**config.mk**
```make
export PLATFORM = asap7
export DESIGN_NAME = imm_decode_pipe_flat
export DESIGN_NICKNAME = d
export VERILOG_FILES = /design/src/rtl/imm_decode_pipe_if.sv /design/src/rtl/imm_decode_pipe.sv /design/src/flat_wrapper.sv
export SDC_FILE = /design/constraint.sdc
export NUM_CORES = 1
export LEC_CHECK = 0
export BUFFER_PORTS_ARGS = -buffer_cell BUFx2_ASAP7_75t_R
export CORE_MARGIN = 1
export CORE_UTILIZATION = 30
export CORNER = WC
export CTS_BUF_LIST = BUFx4_ASAP7_75t_R BUFx8_ASAP7_75t_R
export CTS_CLUSTER_SIZE = 24
export DETAILED_ROUTE_END_ITERATION = 16
export PLACE_DENSITY = 0.52
export SLEW_MARGIN = 0
export SYNTH_ARGS = -nofsm -noshare
export SYNTH_HDL_FRONTEND = slang
export SYNTH_SLANG_ARGS = --single-unit
```
**constraint.sdc**
```tcl
# times in ps, capacitances in fF
create_clock -name clk -period 380 [get_ports clk]
set_input_delay 95 -clock clk [delete_from_list [all_inputs] [get_ports clk]]
set_output_delay 95 -clock clk [all_outputs]
set_load 2 [all_outputs]
```
**src/rtl/imm_decode_pipe_if.sv**
```systemverilog
`default_nettype none
// ----------------------------------------------------------------------------
// imm_decode_pipe_if : instruction-in / immediate-out handshake bundle
// Rev 1.0
// ----------------------------------------------------------------------------
interface imm_decode_pipe_if #(
   parameter int XLEN = 32
);
   logic            in_valid;
   logic            in_ready;
   logic [31:0]     in_ins;
   logic            out_valid;
   logic            out_ready;
   logic [XLEN-1:0] out_imm;
   logic [2:0]      out_fmt;
   logic            out_illegal;

   modport master (
      output in_valid, in_ins, out_ready,
      input  in_ready, out_valid, out_imm, out_fmt, out_illegal
   );

   modport slave (
      input  in_valid, in_ins, out_ready,
      output in_ready, out_valid, out_imm, out_fmt, out_illegal
   );
endinterface
`default_nettype wire

```
**src/rtl/imm_decode_pipe.sv**
```systemverilog
`default_nettype none
// ----------------------------------------------------------------------------
// imm_decode_pipe : RV immediate generator feeding a DEPTH-entry output FIFO
// Rev 1.0
// ----------------------------------------------------------------------------
module imm_decode_pipe #(
   parameter int XLEN  = 32,
   parameter int DEPTH = 2
) (
   input  wire logic          clk,
   input  wire logic          rst,
   input  wire logic          flush,
   imm_decode_pipe_if.slave   bus
);
   localparam int c_CW = $clog2(DEPTH + 1);
   localparam int c_PW = $clog2(DEPTH);

   localparam logic [2:0] c_FMT_NONE = 3'd0;
   localparam logic [2:0] c_FMT_I    = 3'd1;
   localparam logic [2:0] c_FMT_S    = 3'd2;
   localparam logic [2:0] c_FMT_B    = 3'd3;
   localparam logic [2:0] c_FMT_U    = 3'd4;
   localparam logic [2:0] c_FMT_J    = 3'd5;
   localparam logic [2:0] c_FMT_CSR  = 3'd6;

   logic [31:0]     w_ins;
   logic [31:0]     w_imm32;
   logic [XLEN-1:0] w_imm;
   logic [2:0]      w_fmt;
   logic            w_ill;
   logic            w_push;
   logic            w_pop;
   logic            w_valid;

   logic [c_CW-1:0] r_count;
   logic [c_PW-1:0] r_wr_ptr;
   logic [c_PW-1:0] r_rd_ptr;
   logic [XLEN-1:0] r_mem_imm [DEPTH];
   logic [2:0]      r_mem_fmt [DEPTH];
   logic            r_mem_ill [DEPTH];

   assign w_ins = bus.in_ins;

   always_comb begin
      w_fmt   = c_FMT_NONE;
      w_imm32 = '0;
      w_ill   = 1'b0;
      if (w_ins[1:0] != 2'b11) begin
         w_ill = 1'b1;
      end else begin
         case (w_ins[6:0])
            7'b0000011, 7'b0010011, 7'b0011011, 7'b1100111: begin
               w_fmt   = c_FMT_I;
               w_imm32 = {{20{w_ins[31]}}, w_ins[31:20]};
            end
            7'b0100011: begin
               w_fmt   = c_FMT_S;
               w_imm32 = {{20{w_ins[31]}}, w_ins[31:25], w_ins[11:7]};
            end
            7'b1100011: begin
               w_fmt   = c_FMT_B;
               w_imm32 = {{20{w_ins[31]}}, w_ins[7], w_ins[30:25], w_ins[11:8], 1'b0};
            end
            7'b0110111, 7'b0010111: begin
               w_fmt   = c_FMT_U;
               w_imm32 = {w_ins[31:12], 12'h000};
            end
            7'b1101111: begin
               w_fmt   = c_FMT_J;
               w_imm32 = {{12{w_ins[31]}}, w_ins[19:12], w_ins[20], w_ins[30:21], 1'b0};
            end
            7'b1110011: begin
               // SYSTEM opcode: funct3[2] selects the immediate CSR forms
               if (w_ins[14]) begin
                  w_fmt   = c_FMT_CSR;
                  w_imm32 = {27'd0, w_ins[19:15]};
               end else begin
                  w_fmt   = c_FMT_I;
                  w_imm32 = {{20{w_ins[31]}}, w_ins[31:20]};
               end
            end
            default: begin
               w_fmt   = c_FMT_NONE;
               w_imm32 = '0;
            end
         endcase
      end
   end

   // All 32-bit immediates are already sign-correct at bit 31 (CSR has bit 31 = 0)
   generate
      if (XLEN == 64) begin : g_xlen64
         assign w_imm = {{32{w_imm32[31]}}, w_imm32};
      end else begin : g_xlen32
         assign w_imm = w_imm32;
      end
   endgenerate

   assign w_valid      = (r_count != '0);
   assign bus.in_ready = !rst && (r_count < c_CW'(DEPTH));
   assign w_push       = bus.in_valid && bus.in_ready;
   assign w_pop        = w_valid && bus.out_ready;

   always_ff @(posedge clk) begin
      if (rst || flush) begin
         r_count  <= '0;
         r_wr_ptr <= '0;
         r_rd_ptr <= '0;
      end else begin
         if (w_push) begin
            r_wr_ptr <= (r_wr_ptr == c_PW'(DEPTH - 1)) ? '0 : r_wr_ptr + 1'b1;
         end
         if (w_pop) begin
            r_rd_ptr <= (r_rd_ptr == c_PW'(DEPTH - 1)) ? '0 : r_rd_ptr + 1'b1;
         end
         case ({w_push, w_pop})
            2'b10:   r_count <= r_count + 1'b1;
            2'b01:   r_count <= r_count - 1'b1;
            default: r_count <= r_count;
         endcase
      end
   end

   // Storage needs no reset: reads are masked whenever the FIFO is empty
   always_ff @(posedge clk) begin
      if (w_push) begin
         r_mem_imm[r_wr_ptr] <= w_imm;
         r_mem_fmt[r_wr_ptr] <= w_fmt;
         r_mem_ill[r_wr_ptr] <= w_ill;
      end
   end

   assign bus.out_valid   = w_valid;
   assign bus.out_imm     = w_valid ? r_mem_imm[r_rd_ptr] : '0;
   assign bus.out_fmt     = w_valid ? r_mem_fmt[r_rd_ptr] : c_FMT_NONE;
   assign bus.out_illegal = w_valid ? r_mem_ill[r_rd_ptr] : 1'b0;

endmodule
`default_nettype wire

```
**src/flat_wrapper.sv**
```systemverilog
// flat-port wrapper written by rule: the top's interface ports become plain ports
module imm_decode_pipe_flat 
#(
   parameter int XLEN  = 32,
   parameter int DEPTH = 2
)
  (clk, rst, flush, bus_in_valid, bus_in_ins, bus_out_ready, bus_in_ready, bus_out_valid, bus_out_imm, bus_out_fmt, bus_out_illegal);
  imm_decode_pipe_if #(.XLEN(XLEN)) bus_i ();
  input  wire logic clk;
  input  wire logic rst;
  input  wire logic flush;
  input wire logic [$bits(bus_i.in_valid)-1:0] bus_in_valid;
  input wire logic [$bits(bus_i.in_ins)-1:0] bus_in_ins;
  input wire logic [$bits(bus_i.out_ready)-1:0] bus_out_ready;
  output wire logic [$bits(bus_i.in_ready)-1:0] bus_in_ready;
  output wire logic [$bits(bus_i.out_valid)-1:0] bus_out_valid;
  output wire logic [$bits(bus_i.out_imm)-1:0] bus_out_imm;
  output wire logic [$bits(bus_i.out_fmt)-1:0] bus_out_fmt;
  output wire logic [$bits(bus_i.out_illegal)-1:0] bus_out_illegal;
  assign bus_i.in_valid = bus_in_valid;
  assign bus_i.in_ins = bus_in_ins;
  assign bus_i.out_ready = bus_out_ready;
  assign bus_in_ready = bus_i.in_ready;
  assign bus_out_valid = bus_i.out_valid;
  assign bus_out_imm = bus_i.out_imm;
  assign bus_out_fmt = bus_i.out_fmt;
  assign bus_out_illegal = bus_i.out_illegal;
  imm_decode_pipe #(.XLEN(XLEN), .DEPTH(DEPTH)) u_core (.clk(clk), .rst(rst), .flush(flush), .bus(bus_i));
endmodule
```
==> metrics.md, run 1 <==
| Metric | Value |
|---|---|
| Outcome | complete, but fails checks |
| Failing checks | negative setup slack |
| Ant diodes | 0 |
| Sequential cell area fraction in the yosys report | 35.41% |
| Total negative slack | -4065 ps |
| Die Y | 16.54 um |
| DR vias/cell | 6.710 |
| Worst-Skew Late Latency | 94 ps |
| Total Power Consumption | 514.5 uW |
| M2 wire length | 620 um |
| Syn nets | 532 |
| Max Cap Viol | 0 |
| Min cycle time layout | 482.1 ps |
| CTS root buf | BUFx4 |
| Final Cycle Share | 126.9% |
| Vias in the first global route | 4323 |
| Critical path arrival | 387 ps |
| Max transition margin | 61.47% |
| Setup WS post-layout | -102.1 ps |
| Dominant cells by area after synthesis | DFFHQNx1, AOI21x1, AOI22x1, BUFx2, NAND2x1 |
| Core ar. | 207.1 um^2 |
| Hold Path Class | in2reg |
| DIE AREA | 273.5 um^2 |
| Initial DRT Pass Iterations | 4 |
| Fin. max-slew vios | 0 |
| P&R area growth vs syn | 25.09% |
| Leakage | 1120 nW |
| Placed cell count | 648 |
| Fin. Hold Viols | 0 |
| Layout Skew | 6.027 ps |
| Clock transition at path regs | 38 ps |
| H-Tree Depth | 3 |
| Setup Crit Path Kind | reg2out |
| Cell area after synthesis | 63.41 um^2 |
| RD Place Congestion | 0.5348 |
| Num ports | 75 |
| Share of cells above drive strength 1 | 45.53% |
| M4 wire len | 88 um |
| Critical Path Source Type | register |
| Share of Yosys cell area claimed by the top area cell type | 35.41% |
| Slew @ Worst Pin | 123.3 ps |
| M3 routed WL | 721 um |
| Starting Density | 30.62% |
| Die width | 16.54 um |
| Sink Count | 77 |
| Critical Path RT | 285 ps |
| Worst-path fanout max | 25 |
| WL final | 1.497 mm |
| Hold slack | 26.46 ps |
| Congestion Overflow GR | 0 |
| RSZ-0062 raised after global routing | yes |
| Post-synthesis sequential element count | 77 |
| Final nets | 625 |
| F_max | 2.074 GHz |
| R2R Setup Slk | -20 ps |
| Syn. warnings | 1 |
| TritonCTS buffer count | 9 |
| Synth area leader | DFFHQNx1 |
| CP endpoint kind | output pin |
| Drt wl/cell | 2.142 um |
| Iter 0 DRT Violations | 101 |
| Commonest non-fill, non-tap cell in the layout | BUFx2 |
| IO buf count | 74 |
| Post-Syn Area per Cell | 0.1281 um^2 |
| Distinct cells, synth | 31 |
| Total GRT Usage | 6.139% |
| Largest net degree at the start of global routing | 40 |
| Setup Viol. Count Final | 80 |
| Post-CTS Hold Fix Bufs | 0 |
| Most frequent cells in the layout | BUFx2, DFFHQNx1, NAND2x1, INVx1, AOI21x1 |
| CTS tree | done |
| Vias after detailed routing | 4690 |
| Final Non-Filler Cells | 699 |
| Peak supply drop | 0.002273 V |
| Post-layout util | 38.30% |
| Post-DP HPWL | 1.014 mm |
| Rows | 53 |
| Global-route wire length before repair | 2.162 mm |
| ANT nets after route | 0 |
| Power Density | 6486 nW/um^2 |
| Clock Tree Buf Depth | 2 |
| Residual DRC | 0 |
| Gate Count Post-Synth | 495 |
cells by family after synthesis:
| group | Yosys count | synth area share [%] |
|---|---|---|
| DFF | 77 | 35.41 |
| xor gates and xnor gates | 2 | 0.5059 |
| and+or+nand+nor | 115 | 16.28 |
| AOI/OAI and AO/OA | 174 | 34.42 |
| buffers and inverters | 127 | 13.38 |
path summary, 6_finish.rpt:
check | from | to | depth (start not counted)
max reg2reg | u_core.r_count[1] | u_core.r_mem_imm[0][14] | 10
min reg2reg | u_core.r_mem_imm[1][9] | u_core.r_mem_imm[1][9] | 1
min | flush | u_core.r_count[0] | 3
max | register | bus_out_imm[20] | 4
where the power goes:
group          switching (mW)  total (mW)  leakage (nW)  internal (mW)
clock                  0.0694       0.115          24.9         0.0454
sequential             0.0263       0.275           235          0.248
combinational          0.0539       0.125           860         0.0699
total                   0.150       0.514          1120          0.364
metrics by stage:
| step | setup WS, ps | area, um^2 |
|---|---|---|
| 6_report | -102.1 | 79.32 |
| 5_1_grt | -119.5 | 79.32 |
| 4_1_cts | -107.7 | 72.91 |
| 3_5_place_dp | -60.88 | 70.51 |
| 3_3_place_gp | -55.77 | 70.51 |
| 2_1_floorplan | -29.29 | 63.82 |
synthesized netlist by cell type, drive strengths merged:
library cell  count
OR4               4
AO22              4
NAND2            57
AO32              1
INV              52
AO21              5
OR2               9
OR3               8
NOR2              3
AOI211            3
XNOR2             1
OA21             17
AOI22            38
AND5              2
AND3              9
OAI22            14
BUF              75
OA211            38
AND4              4
AND2             18
OR5               1
OA22              2
DFFHQN           77
OA221             1
OAI21             2
XOR2              1
AOI21            49
per-layer routing:
| layer | global-route usage, % | part of all wire (%) | vias to the layer above |
|---|---|---|---|
| M3 | 12.00 | 48 | 197 |
| M1 | - | - | 1866 |
| M2 | 13.83 | 41 | 2567 |
| M4 | 1.463 | 5.9 | 60 |
| M5 | 2.738 | 4.5 | 0 |
| M6 | 0 | 0 | 0 |
| M7 | 0 | 0 | - |
sequential cells by signal (all words and copies together), names as in the netlist, named ones only:
register and count:
u_core.r_mem_imm 64, u_core.r_mem_fmt 6, u_core.r_count 2, u_core.r_mem_ill 2, u_core.r_rd_ptr 1, u_core.r_wr_ptr 1
layout make-up:
cell class,instances,area (um^2)
Clock inverter,6,0.4520
Clock buffer,10,1.094
Sequential cell,77,22.48
Timing Repair Buffer,157,16.58
Inverter,52,2.274
Tap cell,106,3.091
Fill cell,1062,127.8
Multi-Input combinational cell,291,33.34
what timing repair did:
item,in CTS,in global routing
cloned,0,9
setup endpoints to repair,38,103
setup buffers,4,22
pin swaps,0,11
resized for setup,22,78
worst max-delay path: stages, from the launching register on:
cell      delay [ps]
DFFHQNx3         133
BUFx6f            58
NAND2x1           22
OA211x2           43
BUFx2             33
No activity file was read; power rests on OpenSTA's default activity.
==> run 2, diff against run 1 <==
--- a/config.mk
+++ b/config.mk
@@ -13,6 +13,7 @@
 export CTS_CLUSTER_SIZE = 24
 export DETAILED_ROUTE_END_ITERATION = 16
 export PLACE_DENSITY = 0.52
+export RECOVER_POWER = 100
 export SLEW_MARGIN = 0
 export SYNTH_ARGS = -nofsm -noshare
 export SYNTH_HDL_FRONTEND = slang
==> run 2 against run 1 <==
Effect of this change: the run still ends with negative setup slack unresolved; clock-buffer cell count did not move; combinational power about the same; sequential share of layout area up 0.16 points; sequential power hardly changed; die area is the same; clock power barely moved; maximum frequency barely moved; routed wire length increased by 0.53%; largest cell class unchanged.
==> metrics.md, run 2 (synthesized netlist as in run 1, its figures left out) <==
| Metric | Value |
|---|---|
| Outcome | complete, but fails checks (unchanged) |
| Failing checks | negative setup slack (unchanged) |
| ANT nets after route | 0 (unchanged) |
| F_max | 2.073 GHz (was 2.074 GHz) |
| Total GRT Usage | 6.139% (unchanged) |
| Die Y | 16.54 um (unchanged) |
| Vias in the first global route | 4323 (unchanged) |
| M4 wire len | 80 um (was 88 um) |
| Iter 0 DRT Violations | 91 (was 101) |
| Share of cells above drive strength 1 | 45.36% (was 45.53%) |
| Critical Path Source Type | register (unchanged) |
| Final nets | 625 (unchanged) |
| Final Cycle Share | 126.9% (about the same) |
| Post-DP HPWL | 1.014 mm (unchanged) |
| CTS root buf | BUFx4 (unchanged) |
| Leakage | 1100 nW (was 1120 nW) |
| TritonCTS buffer count | 9 (unchanged) |
| Biggest registers after layout | u_core.r_mem_imm x64, u_core.r_mem_fmt x6 (unchanged) |
| FF+latch area | 22.48 um^2 (unchanged) |
| H-Tree Depth | 3 (unchanged) |
| Ant diodes | 0 (unchanged) |
| Setup WS post-layout | -102.3 ps (was -102.1 ps) |
| Most frequent cells in the layout | BUFx2, DFFHQNx1, NAND2x1, INVx1, AOI21x1 (unchanged) |
| Congestion Overflow GR | 0 (unchanged) |
| Final Non-Filler Cells | 699 (unchanged) |
| Total negative slack | -4652 ps (was -4065 ps) |
| Setup Viol. Count Final | 95 (was 80) |
| Sink Count | 77 (unchanged) |
| M3 routed WL | 731 um (was 721 um) |
| Clock transition at path regs | 38 ps (about the same) |
| Fin. Hold Viols | 0 (unchanged) |
| CP endpoint kind | output pin (unchanged) |
| Core ar. | 207.1 um^2 (unchanged) |
| Fin area | 78.86 um^2 (was 79.32 um^2) |
| Rows | 53 (unchanged) |
| CTS tree | done (unchanged) |
| Setup Slack @ Placement | -60.88 ps (unchanged) |
| FILL cells | 1066 (was 1062) |
| Post-CTS Hold Fix Bufs | 0 (unchanged) |
| P&R area growth vs syn | 24.37% (was 25.09%) |
| Post-layout util | 38.08% (was 38.30%) |
| Area post-placement | 70.51 um^2 (unchanged) |
| Vias after detailed routing | 4744 (was 4690) |
| Clock Tree Buf Depth | 2 (unchanged) |
| Slew @ Worst Pin | 121.6 ps (was 123.3 ps) |
| Placed cell count | 648 (unchanged) |
| DR vias/cell | 6.787 (was 6.710) |
| Layout Skew | 5.899 ps (was 6.027 ps) |
| Fin. max-slew vios | 0 (unchanged) |
| Worst-path fanout max | 25 (unchanged) |
| Residual DRC | 0 (unchanged) |
| Global-route wire length before repair | 2.162 mm (unchanged) |
| Peak supply drop | 0.002271 V (was 0.002273 V) |
| Area of the multi-input gates | 33.29 um^2 (was 33.34 um^2) |
| Starting Density | 30.62% (unchanged) |
| Critical path arrival | 387 ps (about the same) |
| Largest net degree at the start of global routing | 40 (unchanged) |
| Max transition margin | 61.99% (was 61.47%) |
| Max FFs per register | 64 (unchanged) |
| Drt wl/cell | 2.153 um (was 2.142 um) |
| M2 wire length | 628 um (was 620 um) |
| Setup Crit Path Kind | reg2out (unchanged) |
| RD Place Congestion | 0.5348 (unchanged) |
| Die width | 16.54 um (unchanged) |
| Hold Path Class | in2reg (unchanged) |
| Max Cap Viol | 0 (unchanged) |
| DIE AREA | 273.5 um^2 (unchanged) |
| Worst-Skew Late Latency | 94 ps (about the same) |
| Top reg by flops | u_core.r_mem_imm (unchanged) |
| Num ports | 75 (unchanged) |
| Commonest non-fill, non-tap cell in the layout | BUFx2 (unchanged) |
| Power Density | 6522 nW/um^2 (was 6486 nW/um^2) |
| Critical Path RT | 285 ps (about the same) |
| RSZ-0062 raised after global routing | yes (unchanged) |
| Min cycle time layout | 482.3 ps (was 482.1 ps) |
| WL final | 1.505 mm (was 1.497 mm) |
| IO buf count | 74 (unchanged) |
| Initial DRT Pass Iterations | 3 (was 4) |
[run 2: area by class of cell]
type	count	area share [%]
repair buffers	157	20.52
inverters	52	2.884
clock buffers	10	1.387
well taps	106	3.919
flip-flops and latches	77	28.51
clock inverters	6	0.5731
multi-input cells	291	42.21
[run 2: path summary, 6_finish.rpt]
| path | end | cells past startpoint | start | slack, ps |
|---|---|---|---|---|
| hold / removal | u_core.r_count[0] | 3 | flush | 26 |
| hold reg to reg | u_core.r_mem_imm[1][20] | 1 | u_core.r_mem_imm[1][20] | 76 |
| setup / recovery | bus_out_imm[20] | 4 | register | -102 |
| setup reg to reg | u_core.r_mem_imm[0][14] | 10 | u_core.r_count[1] | -30 |
[run 2: metrics by stage]
stage          hold slack [ps]  power, mW
6_report                 26.39     0.5143
5_1_grt                  21.60     0.5313
2_1_floorplan            74.57     0.3677
3_5_place_dp             77.33     0.3903
3_3_place_gp             76.35     0.3881
4_1_cts                  23.33     0.5003
[run 2: critical path: stages (launching register included)]
cell and delay [ps]:
DFFHQNx3 133, BUFx6f 58, NAND2x1 22, OA211x2 43
BUFx2 33
[run 2: repair_timing]
item / 4_1_cts / 5_1_grt
setup buffers: 4 / 22
pin swaps: 0 / 11
setup endpoints to repair: 38 / 103
gates cloned: 0 / 9
gates resized for setup: 22 / 78
endpoints found under the hold margin: 0 / 0
[run 2: metal layers]
metal | up-vias | part of all wire [%] | global-route usage [%]
M1 | 1866 | - | -
M2 | 2628 | 42 | 13.83
M3 | 190 | 49 | 12.00
M4 | 60 | 5.3 | 1.463
M5 | 0 | 4.3 | 2.738
M6 | 0 | 0 | 0
M7 | - | 0 | 0
[run 2: power breakdown]
part / internal [mW] / switching (mW) / leakage, nW / total [mW]
logic: 0.0696 / 0.0538 / 840 / 0.124
registers: 0.248 / 0.0263 / 235 / 0.275
clock network: 0.0454 / 0.0697 / 24.9 / 0.115
==> run 3, diff against run 2 <==
--- a/config.mk
+++ b/config.mk
@@ -12,7 +12,7 @@
 export CTS_BUF_LIST = BUFx4_ASAP7_75t_R BUFx8_ASAP7_75t_R
 export CTS_CLUSTER_SIZE = 24
 export DETAILED_ROUTE_END_ITERATION = 16
-export PLACE_DENSITY = 0.52
+export PLACE_DENSITY = 0.5
 export RECOVER_POWER = 100
 export SLEW_MARGIN = 0
 export SYNTH_ARGS = -nofsm -noshare
==> constraint.sdc (replaced) <==
# times in ps, capacitances in fF
create_clock -name clk -period 555 [get_ports clk]
set_input_delay 138.75 -clock clk [delete_from_list [all_inputs] [get_ports clk]]
set_output_delay 138.75 -clock clk [all_outputs]
set_load 2 [all_outputs]
==> run 3 against run 2 <==
Effect of this change: the run now ends clean; register-to-register slack gained 88 ps; routed wire length decreased by 9.0%; global-route usage hardly changed; clock skew fell by 0.24 ps; critical path depth decreased by 1; hold slack improved by 51 ps; final area decreased by 12%; via count shrank 6.7%; core utilization is 4.6 points lower; worst setup slack improved by 130 ps; clock power is 31% lower; critical endpoint is now bus_out_illegal; largest cell class unchanged.
==> metrics.md, run 3 (synthesized netlist as in run 1, its figures left out) <==
| Metric | Value |
|---|---|
| Outcome | complete, no violations (was complete, but fails checks) |
| RD Place Congestion | 0.5453 (was 0.5348) |
| Hold Path Class | reg2reg (was in2reg) |
| Placed cell count | 617 (was 648) |
| ANT nets after route | 0 (unchanged) |
| Final Non-Filler Cells | 636 (was 699) |
| Num ports | 75 (unchanged) |
| P&R area growth vs syn | 9.198% (was 24.37%) |
| RSZ-0062 raised after global routing | no (was yes) |
| RR Endpoint | u_core.r_mem_imm[0][4] (was u_core.r_mem_imm[0][14]) |
| Total negative slack | 0 ps (was -4652 ps) |
| Setup Viol. Count Final | 0 (was 95) |
| FILL cells | 999 (was 1066) |
| Critical Path Source Type | register (unchanged) |
| Clock Tree Buf Depth | 2 (unchanged) |
| F_max | 1.885 GHz |
| Top reg by flops | u_core.r_mem_imm (unchanged) |
| R2R Setup Slk | 58 ps (was -30 ps) |
| DR vias/cell | 6.958 (was 6.787) |
| Worst Reg-to-Reg Cells | 6 (was 10) |
| Sink Count | 77 (unchanged) |
| CTS tree | done (unchanged) |
| Biggest registers after layout | u_core.r_mem_imm x64, u_core.r_mem_fmt x6 (unchanged) |
| FF+latch area | 22.48 um^2 (unchanged) |
| Drt wl/cell | 2.154 um (was 2.153 um) |
| Fin. Hold Viols | 0 (unchanged) |
| Vias after detailed routing | 4425 (was 4744) |
| Max FFs per register | 64 (unchanged) |
| Worst reg2reg startpoint | u_core.r_count[1] (unchanged) |
| Worst-Skew Late Latency | 91 ps (was 94 ps) |
| Die Y | 16.54 um (unchanged) |
| Worst-path fanout max | 19 (was 25) |
| Rows | 53 (unchanged) |
| Fin. max-slew vios | 0 (unchanged) |
| Slew @ Worst Pin | 311.1 ps (was 121.6 ps) |
| Share of cells above drive strength 1 | 37.74% (was 45.36%) |
| Starting Density | 30.62% (unchanged) |
| Initial DRT Pass Iterations | 3 (unchanged) |
| Die width | 16.54 um (unchanged) |
| Core ar. | 207.1 um^2 (unchanged) |
| Vias in the first global route | 4200 (was 4323) |
| Critical path arrival | 392 ps (was 387 ps) |
| Layout Skew | 5.664 ps (was 5.899 ps) |
| IO buf count | 74 (unchanged) |
| Final nets | 563 (was 625) |
| Area of the multi-input gates | 32.48 um^2 (was 33.29 um^2) |
| Congestion Overflow GR | 0 (unchanged) |
| Min cycle time layout | 530.6 ps |
| Total GRT Usage | 6.131% (was 6.139%) |
| Ant diodes | 0 (unchanged) |
| Final Cycle Share | 95.60% |
| Post-DP HPWL | 979 um (was 1.014 mm) |
| Hold_sp | u_core.r_mem_imm[1][9] (was flush) |
| Critical Path RT | 416 ps (was 285 ps) |
| TritonCTS buffer count | 9 (unchanged) |
| WL final | 1.370 mm (was 1.505 mm) |
| Most frequent cells in the layout | BUFx2, DFFHQNx1, NAND2x1, INVx1, AOI21x1 (unchanged) |
| Clock transition at path regs | 36 ps (was 38 ps) |
| H-Tree Depth | 3 (unchanged) |
| Residual DRC | 0 (unchanged) |
| Power Density | 4898 nW/um^2 (was 6522 nW/um^2) |
| Hold path depth | 1 (was 3) |
| Post-CTS Hold Fix Bufs | 0 (unchanged) |
| CTS root buf | BUFx4 (unchanged) |
| Setup Crit Path Kind | reg2out (unchanged) |
| Leakage | 846.8 nW (was 1100 nW) |
| Iter 0 DRT Violations | 87 (was 91) |
| Max Cap Viol | 0 (unchanged) |
| Total Power Consumption | 339.1 uW (was 514.3 uW) |
| DIE AREA | 273.5 um^2 (unchanged) |
| Global-route wire length before repair | 2.155 mm (was 2.162 mm) |
| Hold Path End | u_core.r_mem_imm[1][9] (was u_core.r_count[0]) |
| Largest net degree at the start of global routing | 51 (was 40) |
| CP endpoint kind | output pin (unchanged) |
| Commonest non-fill, non-tap cell in the layout | BUFx2 (unchanged) |
| Peak supply drop | 0.001289 V (was 0.002271 V) |
| Max transition margin | 2.783% (was 61.99%) |
[run 3: changes by cell type in the layout (fill, tap and decap cells not counted), moves of 3 or more]
cell | before | now
AND2x2 | 9 | 18
AND2x4 | 9 | 0
BUFx12f | 11 | 0
BUFx2 | 98 | 82
BUFx3 | 15 | 7
BUFx5 | 0 | 3
BUFx6f | 31 | 2
[run 3: worst max path at each step]
stage | startpoint | to | slack (ps) | depth (start not counted)
finish | register | bus_out_illegal | 24 | 3
global route | register | bus_out_illegal | 4 | 3
CTS | u_core.r_count[1] | bus_out_illegal | 8 | 4
detailed placement | bus_in_ins[0] | u_core.r_mem_imm[1][31] | 8 | 7
global placement | bus_in_ins[0] | u_core.r_mem_imm[0][20] | 15 | 7
floorplan | bus_in_ins[1] | u_core.r_mem_imm[1][12] | 90 | 7
[run 3: what timing repair did]
item	CTS	global route
resized for setup	1	0
setup buffers	3	1
setup endpoints to repair	34	36
[run 3: through the flow]
| step | utilization, % | area (um^2) | hold slack, ps | setup WS [ps] |
|---|---|---|---|---|
| after floorplan | - | 63.41 | 74.57 | 90.21 |
| after global placement | 32.58 | 67.48 | 76.93 | 14.53 |
| after detailed placement | 32.58 | 67.48 | 77.40 | 8.313 |
| after CTS | 33.46 | 69.28 | 72.99 | 7.691 |
| after global routing | 33.43 | 69.24 | 69.31 | 4.331 |
| final | 33.43 | 69.24 | 76.92 | 24.43 |
[run 3: routing by layer]
metal | vias up | global-route usage, % | routed length (um)
M3 | 194 | 12.08 | 662
M1 | 1741 | - | -
M5 | 0 | 1.413 | 35
M7 | - | 0 | 0
M4 | 36 | 2.645 | 102
M6 | 0 | 0 | 0
M2 | 2454 | 13.77 | 569
[run 3: final cells by class]
cell class,count,share of cell area (%)
Multi-Input combinational cell,291,46.92
Tap cell,106,4.464
Clock buffer,12,1.874
Sequential cell,77,32.47
Inverter,52,3.285
Clock inverter,3,0.3790
Timing Repair Buffer,95,10.61
[run 3: where the power goes]
part           switching (mW)  leakage [nW]  internal (mW)
Sequential             0.0173           235          0.170
Combinational          0.0341           586         0.0377
Clock                  0.0441          25.7         0.0348
Total                  0.0955           847          0.243
[run 3: worst max-delay path: stages (launching register included)]
cell      delay, ps
DFFHQNx3        124
BUFx3            66
OA211x2          67
BUFx2            37
